==> src/rtl/traffic_pkg.sv <==
// ============================================================================
// traffic_pkg : light-head encodings and FSM phase type for traffic_light_ctrl
// Revision    : 1.0
// ============================================================================
`default_nettype none

package traffic_pkg;

  typedef logic [1:0] light_t;

  localparam light_t RED    = 2'b00;
  localparam light_t YELLOW = 2'b01;
  localparam light_t GREEN  = 2'b10;

  typedef enum logic [2:0] {
    HWY_G  = 3'd0,
    HWY_Y  = 3'd1,
    RED_A  = 3'd2,
    SIDE_G = 3'd3,
    SIDE_Y = 3'd4,
    RED_B  = 3'd5
  } phase_t;

endpackage

`default_nettype wire

==> src/rtl/phase_timer.sv <==
// ============================================================================
// phase_timer : saturating cycle counter, cleared on each phase change
// Revision    : 1.0
// ============================================================================
`default_nettype none

module phase_timer #(
  parameter int TIMER_W = 8
) (
  input  logic               clock,
  input  logic               reset,
  input  logic               clear,
  output logic [TIMER_W-1:0] count
);

  logic [TIMER_W-1:0] count_q;
  logic [TIMER_W-1:0] count_d;

  always_comb begin
    count_d = count_q;
    if (clear) begin
      count_d = '0;
    end else if (count_q != {TIMER_W{1'b1}}) begin
      count_d = count_q + 1'b1;
    end
  end

  always_ff @(posedge clock) begin
    if (!reset) begin
      count_q <= '0;
    end else begin
      count_q <= count_d;
    end
  end

  assign count = count_q;

endmodule

`default_nettype wire

==> src/rtl/traffic_light_ctrl.sv <==
// ============================================================================
// traffic_light_ctrl : highway/side-road phase FSM with latched side request
// Revision           : 1.0
// ============================================================================
`default_nettype none

module traffic_light_ctrl
  import traffic_pkg::*;
#(
  parameter int HWY_MIN_GREEN = 8,
  parameter int YELLOW_TIME   = 3,
  parameter int ALL_RED_TIME  = 1,
  parameter int SIDE_GREEN    = 5,
  parameter int TIMER_W       = 8
) (
  input  logic       clock,
  input  logic       reset,
  input  logic       car_detect,
  output logic [1:0] hwy_light,
  output logic [1:0] side_light,
  output logic       side_req
);

  // Terminal counts: a phase of N cycles ends when the timer reaches N-1.
  localparam logic [TIMER_W-1:0] C_HWY_LAST = TIMER_W'(HWY_MIN_GREEN - 1);
  localparam logic [TIMER_W-1:0] C_YEL_LAST = TIMER_W'(YELLOW_TIME - 1);
  localparam logic [TIMER_W-1:0] C_RED_LAST = TIMER_W'(ALL_RED_TIME - 1);
  localparam logic [TIMER_W-1:0] C_SID_LAST = TIMER_W'(SIDE_GREEN - 1);

  phase_t             state_q;
  phase_t             state_d;
  logic               req_q;
  logic               req_d;
  logic [TIMER_W-1:0] timer;
  logic               timer_clear;

  phase_timer #(
    .TIMER_W (TIMER_W)
  ) u_timer (
    .clock (clock),
    .reset (reset),
    .clear (timer_clear),
    .count (timer)
  );

  always_comb begin
    state_d = state_q;
    unique case (state_q)
      HWY_G:   if ((timer >= C_HWY_LAST) && req_q) state_d = HWY_Y;
      HWY_Y:   if (timer >= C_YEL_LAST)            state_d = RED_A;
      RED_A:   if (timer >= C_RED_LAST)            state_d = SIDE_G;
      SIDE_G:  if (timer >= C_SID_LAST)            state_d = SIDE_Y;
      SIDE_Y:  if (timer >= C_YEL_LAST)            state_d = RED_B;
      RED_B:   if (timer >= C_RED_LAST)            state_d = HWY_G;
      default:                                     state_d = HWY_G;
    endcase
  end

  assign timer_clear = (state_d != state_q);

  // Ignoring the detector while the side road is served keeps a parked car
  // from re-requesting and starving the highway.
  always_comb begin
    req_d = req_q;
    if (car_detect && (state_q != SIDE_G) && (state_q != SIDE_Y)) begin
      req_d = 1'b1;
    end
    if ((state_d == SIDE_G) && (state_q != SIDE_G)) begin
      req_d = 1'b0;
    end
  end

  always_ff @(posedge clock) begin
    if (!reset) begin
      state_q <= HWY_G;
      req_q   <= 1'b0;
    end else begin
      state_q <= state_d;
      req_q   <= req_d;
    end
  end

  always_comb begin
    hwy_light  = RED;
    side_light = RED;
    unique case (state_q)
      HWY_G:   hwy_light  = GREEN;
      HWY_Y:   hwy_light  = YELLOW;
      SIDE_G:  side_light = GREEN;
      SIDE_Y:  side_light = YELLOW;
      default: begin
        hwy_light  = RED;
        side_light = RED;
      end
    endcase
  end

  assign side_req = req_q;

endmodule

`default_nettype wire
==> config.mk <==
export PLATFORM = ihp-sg13g2
export DESIGN_NAME = traffic_light_ctrl
export DESIGN_NICKNAME = d
export VERILOG_FILES = /design/src/rtl/traffic_pkg.sv /design/src/rtl/phase_timer.sv /design/src/rtl/traffic_light_ctrl.sv
export SDC_FILE = /design/constraint.sdc
export NUM_CORES = 1
export LEC_CHECK = 0
export ABC_AREA = 1
export ABC_CLOCK_PERIOD_IN_PS = 2000
export BUFFER_PORTS_ARGS = -buffer_cell sg13g2_buf_2
export CAP_MARGIN = 20
export CORE_AREA = 17 17 80 83
export CTS_BUF_LIST = sg13g2_buf_2
export DETAILED_ROUTE_END_ITERATION = 16
export DIE_AREA = 0 0 97 100
export GPL_TIMING_DRIVEN = 0
export PLACE_DENSITY = 0.53
export SETUP_SLACK_MARGIN = 0.2
export SLEW_MARGIN = 20
export SYNTH_ARGS = -nofsm -noshare
export SYNTH_HDL_FRONTEND = slang
export SYNTH_HIERARCHICAL = 1
export SYNTH_SLANG_ARGS = --single-unit
==> constraint.sdc <==
create_clock -name clock -period 2 [get_ports clock]
set_input_delay 0.4 -clock clock [delete_from_list [all_inputs] [get_ports clock]]
set_output_delay 0.4 -clock clock [all_outputs]
set_load 0.05 [all_outputs]
# Yosys cells after proc, flatten, opt, wreduce, memory -nomap -nowiden

Index checks and enable logic that the tools add are counted.

Reduce and logical (&&, ||, !) cells: 7
Shifts and indexed selects: 0
Equal/unequal tests: 9
Order comparisons: 3
Multiply operators: 0
Bitwise operators: 1
Divide/modulo/power cells: 0
Add/subtract/negate cells: 1
Multiplexer cells: 7

Operators with widths:

| cell                                                                                | count |
|---|---|
| 8-bit by 3-bit greater-or-equal comparator with 1-bit output, second input constant | 2 |
| 3-bit one-hot mux with 5 select lines                                               | 1 |
| 3-bit two-way mux                                                                   | 4 |
| 3-bit by 2-bit equality test with 1-bit output, second input constant               | 3 |
| 8-bit by 1-bit adder with 8-bit output, second input constant                       | 1 |
| 8-bit by 2-bit greater-or-equal comparator with 1-bit output, second input constant | 1 |
| 8-bit inequality test, second input constant                                        | 1 |
| 2-bit one-hot mux with 2 select lines                                               | 2 |
| 1-bit logical AND                                                                   | 4 |
| 2-bit OR reduction                                                                  | 2 |
| 3-bit by 1-bit equality test with 1-bit output, second input constant               | 1 |
| 3-bit equality test, second input constant                                          | 1 |
| 3-bit zero test                                                                     | 1 |
| 3-bit by 2-bit inequality test with 1-bit output, second input constant             | 1 |
| 3-bit inequality test                                                               | 1 |
| 3-bit inequality test, second input constant                                        | 1 |
| 1-bit inverter                                                                      | 1 |

Register bits: 12
Input port bits: 3
Bits in writable memories: 0
Output and inout port bits: 5
ROM bits: 0
Logic and storage cells: 31
Memories: 0
Latch bits: 0

# Depth between registers and ports, before layout

Gate-level depths: netlist of the first run.

Depth in word-level cells: 7
Mapped depth: 12
Mapped depth without buffers: 12

# By module

Netlist of the first run, hierarchy kept.

By module, submodules not included:

| module             | area each (um2) | cells each | sequential area each (um2) | times used |
|---|---|---|---|---|
| phase_timer        | 664.1           | 37         | 391.9                      | 1 |
| traffic_light_ctrl | 611.5           | 53         | 196.0                      | 1 |

# Worst setup path after synthesis of the first run

OpenSTA, ideal clock, no wires.

Kind: register to register
Start: register state_q[2]
End: register u_timer.count_q[0] (netlist: u_timer/count[0])
Stages on the path, launching flop included: 10
Setup slack: 0.473 ns
Data required time: 1.873 ns
Library setup time: 0.127 ns
Arrival time: 1.399 ns
Period minus slack after synthesis: 1.527 ns
Path buffers: 0
Path through: dfrbpq_1 > nor3_1 > and2_1 > nand2_1 > nor2b_2 > nand3_1 > nand3_1 > nor2b_1 > inv_1 > a21oi_1

Longest elaborated chain between the ends: 4
Elaborated cells on any way between the ends: 12
Classes of those cells: eq/ne: 5; mux: 5; reduce/logical: 2

RTL lines:

| what                                        | line                     | text |
|---|---|---|
| start: declaration                          | traffic_light_ctrl.sv:30 | `phase_t state_q;` |
| start signal: assignment                    | traffic_light_ctrl.sv:78 | `state_q <= state_d;` |
| 3-bit equality test (tied with other cells) | traffic_light_ctrl.sv:48 | `unique case (state_q)` |
| 3-bit one-hot mux with 5 select lines       | traffic_light_ctrl.sv:48 |  |
| 3-bit inequality test (*)                   | traffic_light_ctrl.sv:59 | `assign timer_clear = (state_d != state_q);` |
| named net timer_clear                       | traffic_light_ctrl.sv:35 | `logic timer_clear;` |
| 2-bit OR reduction (no line) (*)            | -                        |  |
| end signal: assignment                      | phase_timer.sv:32        | `count_q <= count_d;` |
| end: declaration                            | phase_timer.sv:16        | `logic [TIMER_W-1:0] count_q;` |

The timed path passes the listed nets; every way through them passes the cells marked *.
A chain may end at the register's enable or synchronous reset.

# Worst setup path after layout of the first run

Start: register state_q[0]
End: output side_light[1]

Longest elaborated chain between the ends: 2
Elaborated cells on any way between the ends: 3
Classes of those cells: eq/ne: 2; mux: 1

RTL lines:

| what                                                                                  | line                     | text |
|---|---|---|
| 3-bit equality test or 3-bit by 2-bit equality test with 1-bit output (tied branches) | traffic_light_ctrl.sv:86 | `unique case (state_q)` |
| 2-bit one-hot mux with 2 select lines (*)                                             | traffic_light_ctrl.sv:86 |  |
| end: declaration                                                                      | traffic_light_ctrl.sv:20 | `output logic [1:0] side_light,` |

Mark *: on every way between the ends. The rest lies on a longest branch, timed or not.

==> results of run 1 <==
[per-stage QoR]
stage / util (%) / setup slack (ns)
floorplan: - / 0.473
global placement: 37.4 / 0.731
detailed placement: 37.4 / 0.713
CTS: 38.1 / 0.691
global route: 38.1 / 0.497
finish: 38.1 / 0.706
[how the worst max path moves through the flow]
stage / startpoint / slack, ns / cells past startpoint / to
floorplan: state_q[2] / 0.47 / 9 / u_timer/count[0]
global placement: u_timer/count[6] / 0.73 / 10 / u_timer/count[2]
detailed placement: u_timer/count[6] / 0.71 / 10 / u_timer/count[3]
CTS: u_timer/count[6] / 0.69 / 10 / u_timer/count[3]
global route: u_timer/count[6] / 0.50 / 10 / u_timer/count[3]
finish: state_q[0] / 0.71 / 3 / side_light[1]
[flip-flops by register name (all words and copies together), names as in the netlist]
| register | count |
|---|---|
| u_timer/count | 8 |
| state_q | 3 |
| side_req | 1 |
[cells by family after synthesis]
group           synth area share, %
flops                          46.1
buf+inv                        7.97
compound gates                 10.7
simple gates                   28.4
xor+xnor                       5.69
other cells                    1.14
[tightest hold or removal path, cell delays in order, from the launching register on]
cell and delay, ns:
dfrbpq_1 0.21, inv_1 0.04, a21oi_1 0.05
[placed cells by master, fill, tap and decap left out]
| cell type | count |
|---|---|
| nand4_1 | 2 |
| tiehi | 12 |
| xnor2_1 | 4 |
| inv_1 | 16 |
| nor2b_1 | 1 |
| nor3_2 | 2 |
| nor4_1 | 1 |
| nand2_2 | 5 |
| inv_2 | 2 |
| nand2_1 | 7 |
| nor2b_2 | 1 |
| dfrbpq_1 | 12 |
| buf_2 | 10 |
| nand3_1 | 6 |
| xor2_1 | 1 |
| nand2b_1 | 1 |
| nand2b_2 | 1 |
| nor2_2 | 1 |
| a21oi_1 | 13 |
| and2_1 | 1 |
| o21ai_1 | 2 |
| nor2_1 | 5 |
| nor3_1 | 4 |
[cell type report]
cell class                      count  share of cell area (%)
Sequential cell                    12                    40.9
Multi-Input combinational cell     58                    39.7
Inverter                           18                    7.06
Tie cell                           12                    6.05
Timing Repair Buffer                7                    4.41
Clock buffer                        3                    1.89
[routing by layer]
layer | GRT usage, % | part of all wire (%) | up-vias
Metal5 | 0 | 0 | -
Metal4 | 0 | 1.6 | 0
Metal3 | 5.05 | 45 | 7
Metal2 | 8.04 | 53 | 239
Metal1 | - | - | 324
[power groups by stage]
stage | combinational, uW | sequential (uW) | clock (uW)
6_report | 241 | 401 | 77.6
5_1_grt | 282 | 404 | 90.1
4_1_cts | 245 | 401 | 81.8
3_5_place_dp | 245 | 408 | 0
3_3_place_gp | 242 | 408 | 0
2_1_floorplan | 188 | 409 | 0
==> summary.md, run 1 <==
| Metric | Value |
|---|---|
| Status | `complete, no violations` |
| DP Wirelength | `1450 um` |
| Hold slack | `0.336 ns` |
| R2r startpoint | `u_timer/count[5]` |
| Endpoint, Worst Hold | `u_timer/count[7]` |
| CTS Buf Count | `3` |
| Slew HR | `87.9%` |
| PostCTS Resize Cnt | `0` |
| Placed inst area | `0.00141 mm2` |
| Wl on Metal2 | `947 um` |
| # port buffers | `7` |
| Tapcells | `0` |
| Internal power | `488 uW` |
| Placed cells | `107` |
| Total congestion overflow | `0` |
| DR iter-0 viols | `20` |
| Metal4 wire length | `28 um` |
| Synth Instances | `90` |
| # hold bufs at CTS | `0` |
| Sw Ratio | `32.2%` |
| Hold Path Class | `reg2reg` |
| Final hold vios | `0` |
| CTS Root Buffer Type | `buf_2` |
| Routed vias | `570` |
| Clock Skew | `0.00109 ns` |
| Layout area overhead | `12.8%` |
| Buf/Inv on CP | `2` |
| Cell with the most instances after synthesis | `inv_1` |
| First-pass GRT wire length | `3300 um` |
| Die W | `97 um` |
| Internal reg-to-reg setup slack | `0.73 ns` |
| Routed WL per cell | `16.3 um` |
| Setup tns final | `0 ns` |
| Crit path max-delay family | `buffers and inverters` |
| Register area share after synthesis | `46.1%` |
| Crit-path cells | `inv_1 > nor3_1 > buf_2` |
| Finished Layout Cells | `110` |
| GRT Total Usage | `3.16%` |
| CTS tree | `built` |
| Fin crit share | `64.7%` |
| Synthesized area | `0.00128 mm2` |
| Worst-case clock buffer depth | `2` |
| Leakage | `0.148 uW` |
| Post-synth top cells | `inv_1 (16), a21oi_1 (13), dfrbpq_1 (12)` |
| Critical Path Sink Type | `output pin` |
| ANT cells | `0` |
| Hold Path Depth | `2` |
| Critical path class | `reg2out` |
| Vias per cell | `5.18` |
| Largest net degree at the start of global routing | `8` |
| Power per Cell Area | `500 mW/mm2` |
| FF+latch area | `588 um2` |
| Synth area leader | `dfrbpq_1` |
| Worst EP required | `1.60 ns` |
| Share of post-route cells with drive strength above 1 | `20.0%` |
| Crit path arrival time | `0.89 ns` |
| Maxcap violations | `0` |
| Number of global-route vias before repair | `608` |
| Min Tclk post-route | `1.29 ns` |
| Worst skew pair latency | `0.17 ns` |
| Max-slew violations | `0` |
| Ys flop type | `dfrbpq_1` |
| Top-area cell type share of the netlist area | `46.1%` |
| Mapped Avg Cell Area | `14.2 um2` |
| Area occupied by multi-input gates | `572 um2` |
| Critical R2R Capture | `u_timer/count[3]` |
| Max-fanout violation count | `0` |
| Clock share of power | `10.8%` |
| Flop pwr share | `55.7%` |
| Max Freq | `0.773 GHz` |
| DRT antenna net count | `0` |
| Metal3 wire len | `811 um` |
| Post-CTS Setup Repair Bufs | `0` |
| Post-route DRC | `0` |
| Worst-path maximum fanout | `5` |
| Worst vdd rail ir drop | `3.61 mV` |
| Reg2reg path depth | `12` |
| Die height | `100 um` |
| Max incr delay on CP | `0.24 ns` |
| Fin area | `0.00144 mm2` |
| Initial Util | `33.8%` |
| Post-Route WL | `1790 um` |
| CORE AREA | `0.00377 mm2` |
| GPL Wtd Cong | `0.436` |
| CP max stage cell | `dfrbpq_1` |
| RSZ-0062 raised after global routing | `false` |
| Yosys warning count | `4` |
| Psw | `232 uW` |
| Row count | `16` |
| TritonRoute pass-1 iters | `4` |
| Setup Viol. Count Final | `0` |
| Synth top area cells | `dfrbpq_1 (46%), a21oi_1 (9.2%), inv_1 (6.8%)` |
| Startpoint Class | `register` |
| Final #Nets | `115` |
| Yosys cell types | `22` |
| Worst Max-Slew Pin Slew | `0.304 ns` |
| Fillcell total | `261` |
| H-Tree Depth | `1` |
| Combinational Power Share | `33.5%` |
| Hold_sp | `u_timer/count[7]` |
| DIE AREA | `0.00970 mm2` |
| Initial antenna violation count | `0` |
| IO Pins | `8` |
| Tot Pwr | `720 uW` |
| Yosys reg bits | `12` |
| Clk slew on worst S/H paths | `0.07 ns` |
| Clock sinks | `12` |
Power figures use the tool's default switching activity.
==> inputs of run 2 (changes only) <==
--- a/config.mk
+++ b/config.mk
@@ -6,7 +6,7 @@
 export NUM_CORES = 1
 export LEC_CHECK = 0
 export ABC_AREA = 1
-export ABC_CLOCK_PERIOD_IN_PS = 2000
+export ABC_CLOCK_PERIOD_IN_PS = 1200
 export BUFFER_PORTS_ARGS = -buffer_cell sg13g2_buf_2
 export CAP_MARGIN = 20
 export CORE_AREA = 17 17 80 83
==> constraint.sdc (replaced) <==
create_clock -name clock -period 1.2 [get_ports clock]
set_input_delay 0.24 -clock clock [delete_from_list [all_inputs] [get_ports clock]]
set_output_delay 0.24 -clock clock [all_outputs]
set_load 0.05 [all_outputs]
==> run 2 against run 1 <==
The run now ends with setup timing unresolved. Global-route usage is 0.53 points higher. Sequential power rose by 69%. Combinational power rose to 2.8 times the previous value. Via count grew 34%.
==> summary.md, run 2 (same netlist as run 1, synthesis figures left out) <==
| Metric | Value |
|---|---|
| Initial Util | `33.8% (unchanged)` |
| Total congestion overflow | `0 (unchanged)` |
| Startpoint Class | `register` |
| Routed vias | `763 (+34%)` |
| Slew HR | `84.3% (-3.6 points)` |
| Setup Viol. Count Final | `9 (+9)` |
| Fillcell total | `222 (-15%)` |
| Crit path arrival time | `1.43 ns (+0.54 ns)` |
| GPL Wtd Cong | `0.436 (unchanged)` |
| Clock Skew | `0.00760 ns (+0.00651 ns)` |
| Worst Max-Slew Pin Slew | `0.394 ns (+0.0908 ns)` |
| Psw | `508 uW (+120%)` |
| Max reg flops | `8 (unchanged)` |
| Vias per cell | `5.16 (-0.51%)` |
| Worst EP required | `1.26 ns (-0.34 ns)` |
| Final hold vios | `0 (unchanged)` |
| Hold Path Class | `in2reg` |
| Largest net degree at the start of global routing | `8 (unchanged)` |
| Initial antenna violation count | `0 (unchanged)` |
| Core Util, Final | `51.4% (+13 points)` |
| Clock sinks | `12 (unchanged)` |
| Power per Cell Area | `781 mW/mm2 (+56%)` |
| Clock share of power | `10.2% (-0.6 points)` |
| CTS Root Buffer Type | `buf_2` |
| Failing checks | `setup timing` |
| Post-route DRC | `0 (unchanged)` |
| GRT Total Usage | `3.70% (+0.53 points)` |
| Hold slack | `0.223 ns (-0.113 ns)` |
| Worst-path maximum fanout | `4 (-1)` |
| Commonest cells after routing, fill and taps aside | `buf_1 (24), buf_2 (16), tiehi (12), inv_1 (11), a21oi_1 (8)` |
| Place WS | `-0.0710 ns (-0.784 ns)` |
| Share of post-route cells with drive strength above 1 | `38.5% (+19 points)` |
| Reg2reg path depth | `13 (+1)` |
| Sw Ratio | `33.5% (+1.3 points)` |
| Post-Route WL | `2600 um (+46%)` |
| # port buffers | `7 (unchanged)` |
| Row count | `16 (unchanged)` |
| Critical R2R Capture | `state_q[2]` |
| Routed WL per cell | `17.6 um (+8.2%)` |
| DRT antenna net count | `0 (unchanged)` |
| CTS Buf Count | `3 (unchanged)` |
| Worst-case clock buffer depth | `2 (unchanged)` |
| Hold Path Depth | `3 (+1)` |
| DIE AREA | `0.00970 mm2 (unchanged)` |
| Number of global-route vias before repair | `651 (+7.1%)` |
| FF+latch area | `601 um2 (+2.2%)` |
| CTS tree | `built` |
| Fin crit share | `114%` |
| H-Tree Depth | `1 (unchanged)` |
| Commonest non-fill, non-tap cell in the layout | `buf_1` |
| IO Pins | `8 (unchanged)` |
| DR iter-0 viols | `42 (+110%)` |
| TritonRoute pass-1 iters | `4 (unchanged)` |
| Tapcells | `0 (unchanged)` |
| Max-fanout violation count | `0 (unchanged)` |
| Critical Path Sink Type | `register` |
| Clk slew on worst S/H paths | `0.08 ns (about the same)` |
| First-pass GRT wire length | `3790 um (+15%)` |
| Max Freq | `0.729 GHz` |
| CP startpoint | `u_timer/count[6]` |
| Post-route setup slack | `-0.172 ns (-0.877 ns)` |
| Critical Path End | `state_q[2]` |
| Worst skew pair latency | `0.17 ns (about the same)` |
| Layout area overhead | `52.1%` |
| CORE AREA | `0.00377 mm2 (unchanged)` |
| Tot Pwr | `1520 uW (+110%)` |
| Critical path class | `reg2reg` |
| Maxcap violations | `0 (unchanged)` |
| Internal power | `1010 uW (+110%)` |
| Min Tclk post-route | `1.37 ns` |
| R2r startpoint | `u_timer/count[6]` |
| # hold bufs at CTS | `0 (unchanged)` |
| Combinational Power Share | `45.1% (+12 points)` |
| ANT cells | `0 (unchanged)` |
| Internal reg-to-reg setup slack | `-0.17 ns (-0.90 ns)` |
| Leakage | `0.127 uW (-14%)` |
| Status | `complete, but fails checks` |
| Flop pwr share | `44.7% (-11 points)` |
| Worst vdd rail ir drop | `8.57 mV (+140%)` |
| Max-slew violations | `0 (unchanged)` |
| Die height | `100 um (unchanged)` |
| DP Wirelength | `1420 um (-1.5%)` |
| Die W | `97 um (unchanged)` |
| Final #Nets | `152 (+32%)` |
| RSZ-0062 raised after global routing | `true` |
| Area occupied by multi-input gates | `628 um2 (+9.8%)` |
[run 2: cell type report]
| cell class | count | share of cell area [%] |
|---|---|---|
| multi-input cells | 58 | 32.4 |
| flip-flops and latches | 12 | 31.0 |
| inverters | 18 | 6.45 |
| tie cells | 12 | 4.49 |
| clock buffers | 4 | 1.87 |
| repair buffers | 44 | 23.9 |
[run 2: critical path, cell delays in order (launching register included)]
cell	delay [ns]
dfrbpq_2	0.21
nand2b_2	0.11
nor3_2	0.14
buf_1	0.10
buf_1	0.06
buf_1	0.07
buf_1	0.07
buf_2	0.07
buf_2	0.07
buf_2	0.07
buf_2	0.07
buf_2	0.07
nand2b_1	0.09
a21oi_2	0.06
[run 2: power by group through the flow]
stage / clock (uW) / combinational [uW] / sequential (uW)
after floorplan: 0 / 324 / 691
after global placement: 0 / 420 / 687
after detailed placement: 0 / 419 / 688
after CTS: 160 / 514 / 677
after global routing: 177 / 733 / 684
final: 154 / 683 / 678
[run 2: worst min-delay path by stage]
| stage | from | end | slack, ns |
|---|---|---|---|
| after floorplan | u_timer/count[7] | u_timer/count[7] | 0.29 |
| after global routing | reset | side_req | 0.20 |
| after detailed placement | u_timer/count[0] | u_timer/count[0] | 0.32 |
| after global placement | u_timer/count[7] | u_timer/count[7] | 0.32 |
| final | reset | side_req | 0.22 |
| after CTS | reset | side_req | 0.22 |
[run 2: routing by layer]
layer,GRT usage (%),wire [um],vias to the layer above
Metal4,0.693,196,2
Metal3,4.90,986,27
Metal1,-,-,400
Metal5,0,1,-
Metal2,10.1,1420,334
[run 2: timing repair]
action | CTS | global route
pin swaps | 6 | 6
hold endpoints to repair | 0 | 0
endpoints found under the setup margin | 11 | 14
setup buffers | 22 | 15
gates resized for setup | 18 | 24
[run 2: metrics by stage]
step | TNS [ns] | instance area [um2] | std cells
CTS | -0.471 | 1700 | 133
finish | -1.02 | 1940 | 148
global route | -2.03 | 1940 | 148
global placement | -0.354 | 1430 | 107
floorplan | -0.203 | 1370 | 100
detailed placement | -0.396 | 1430 | 107
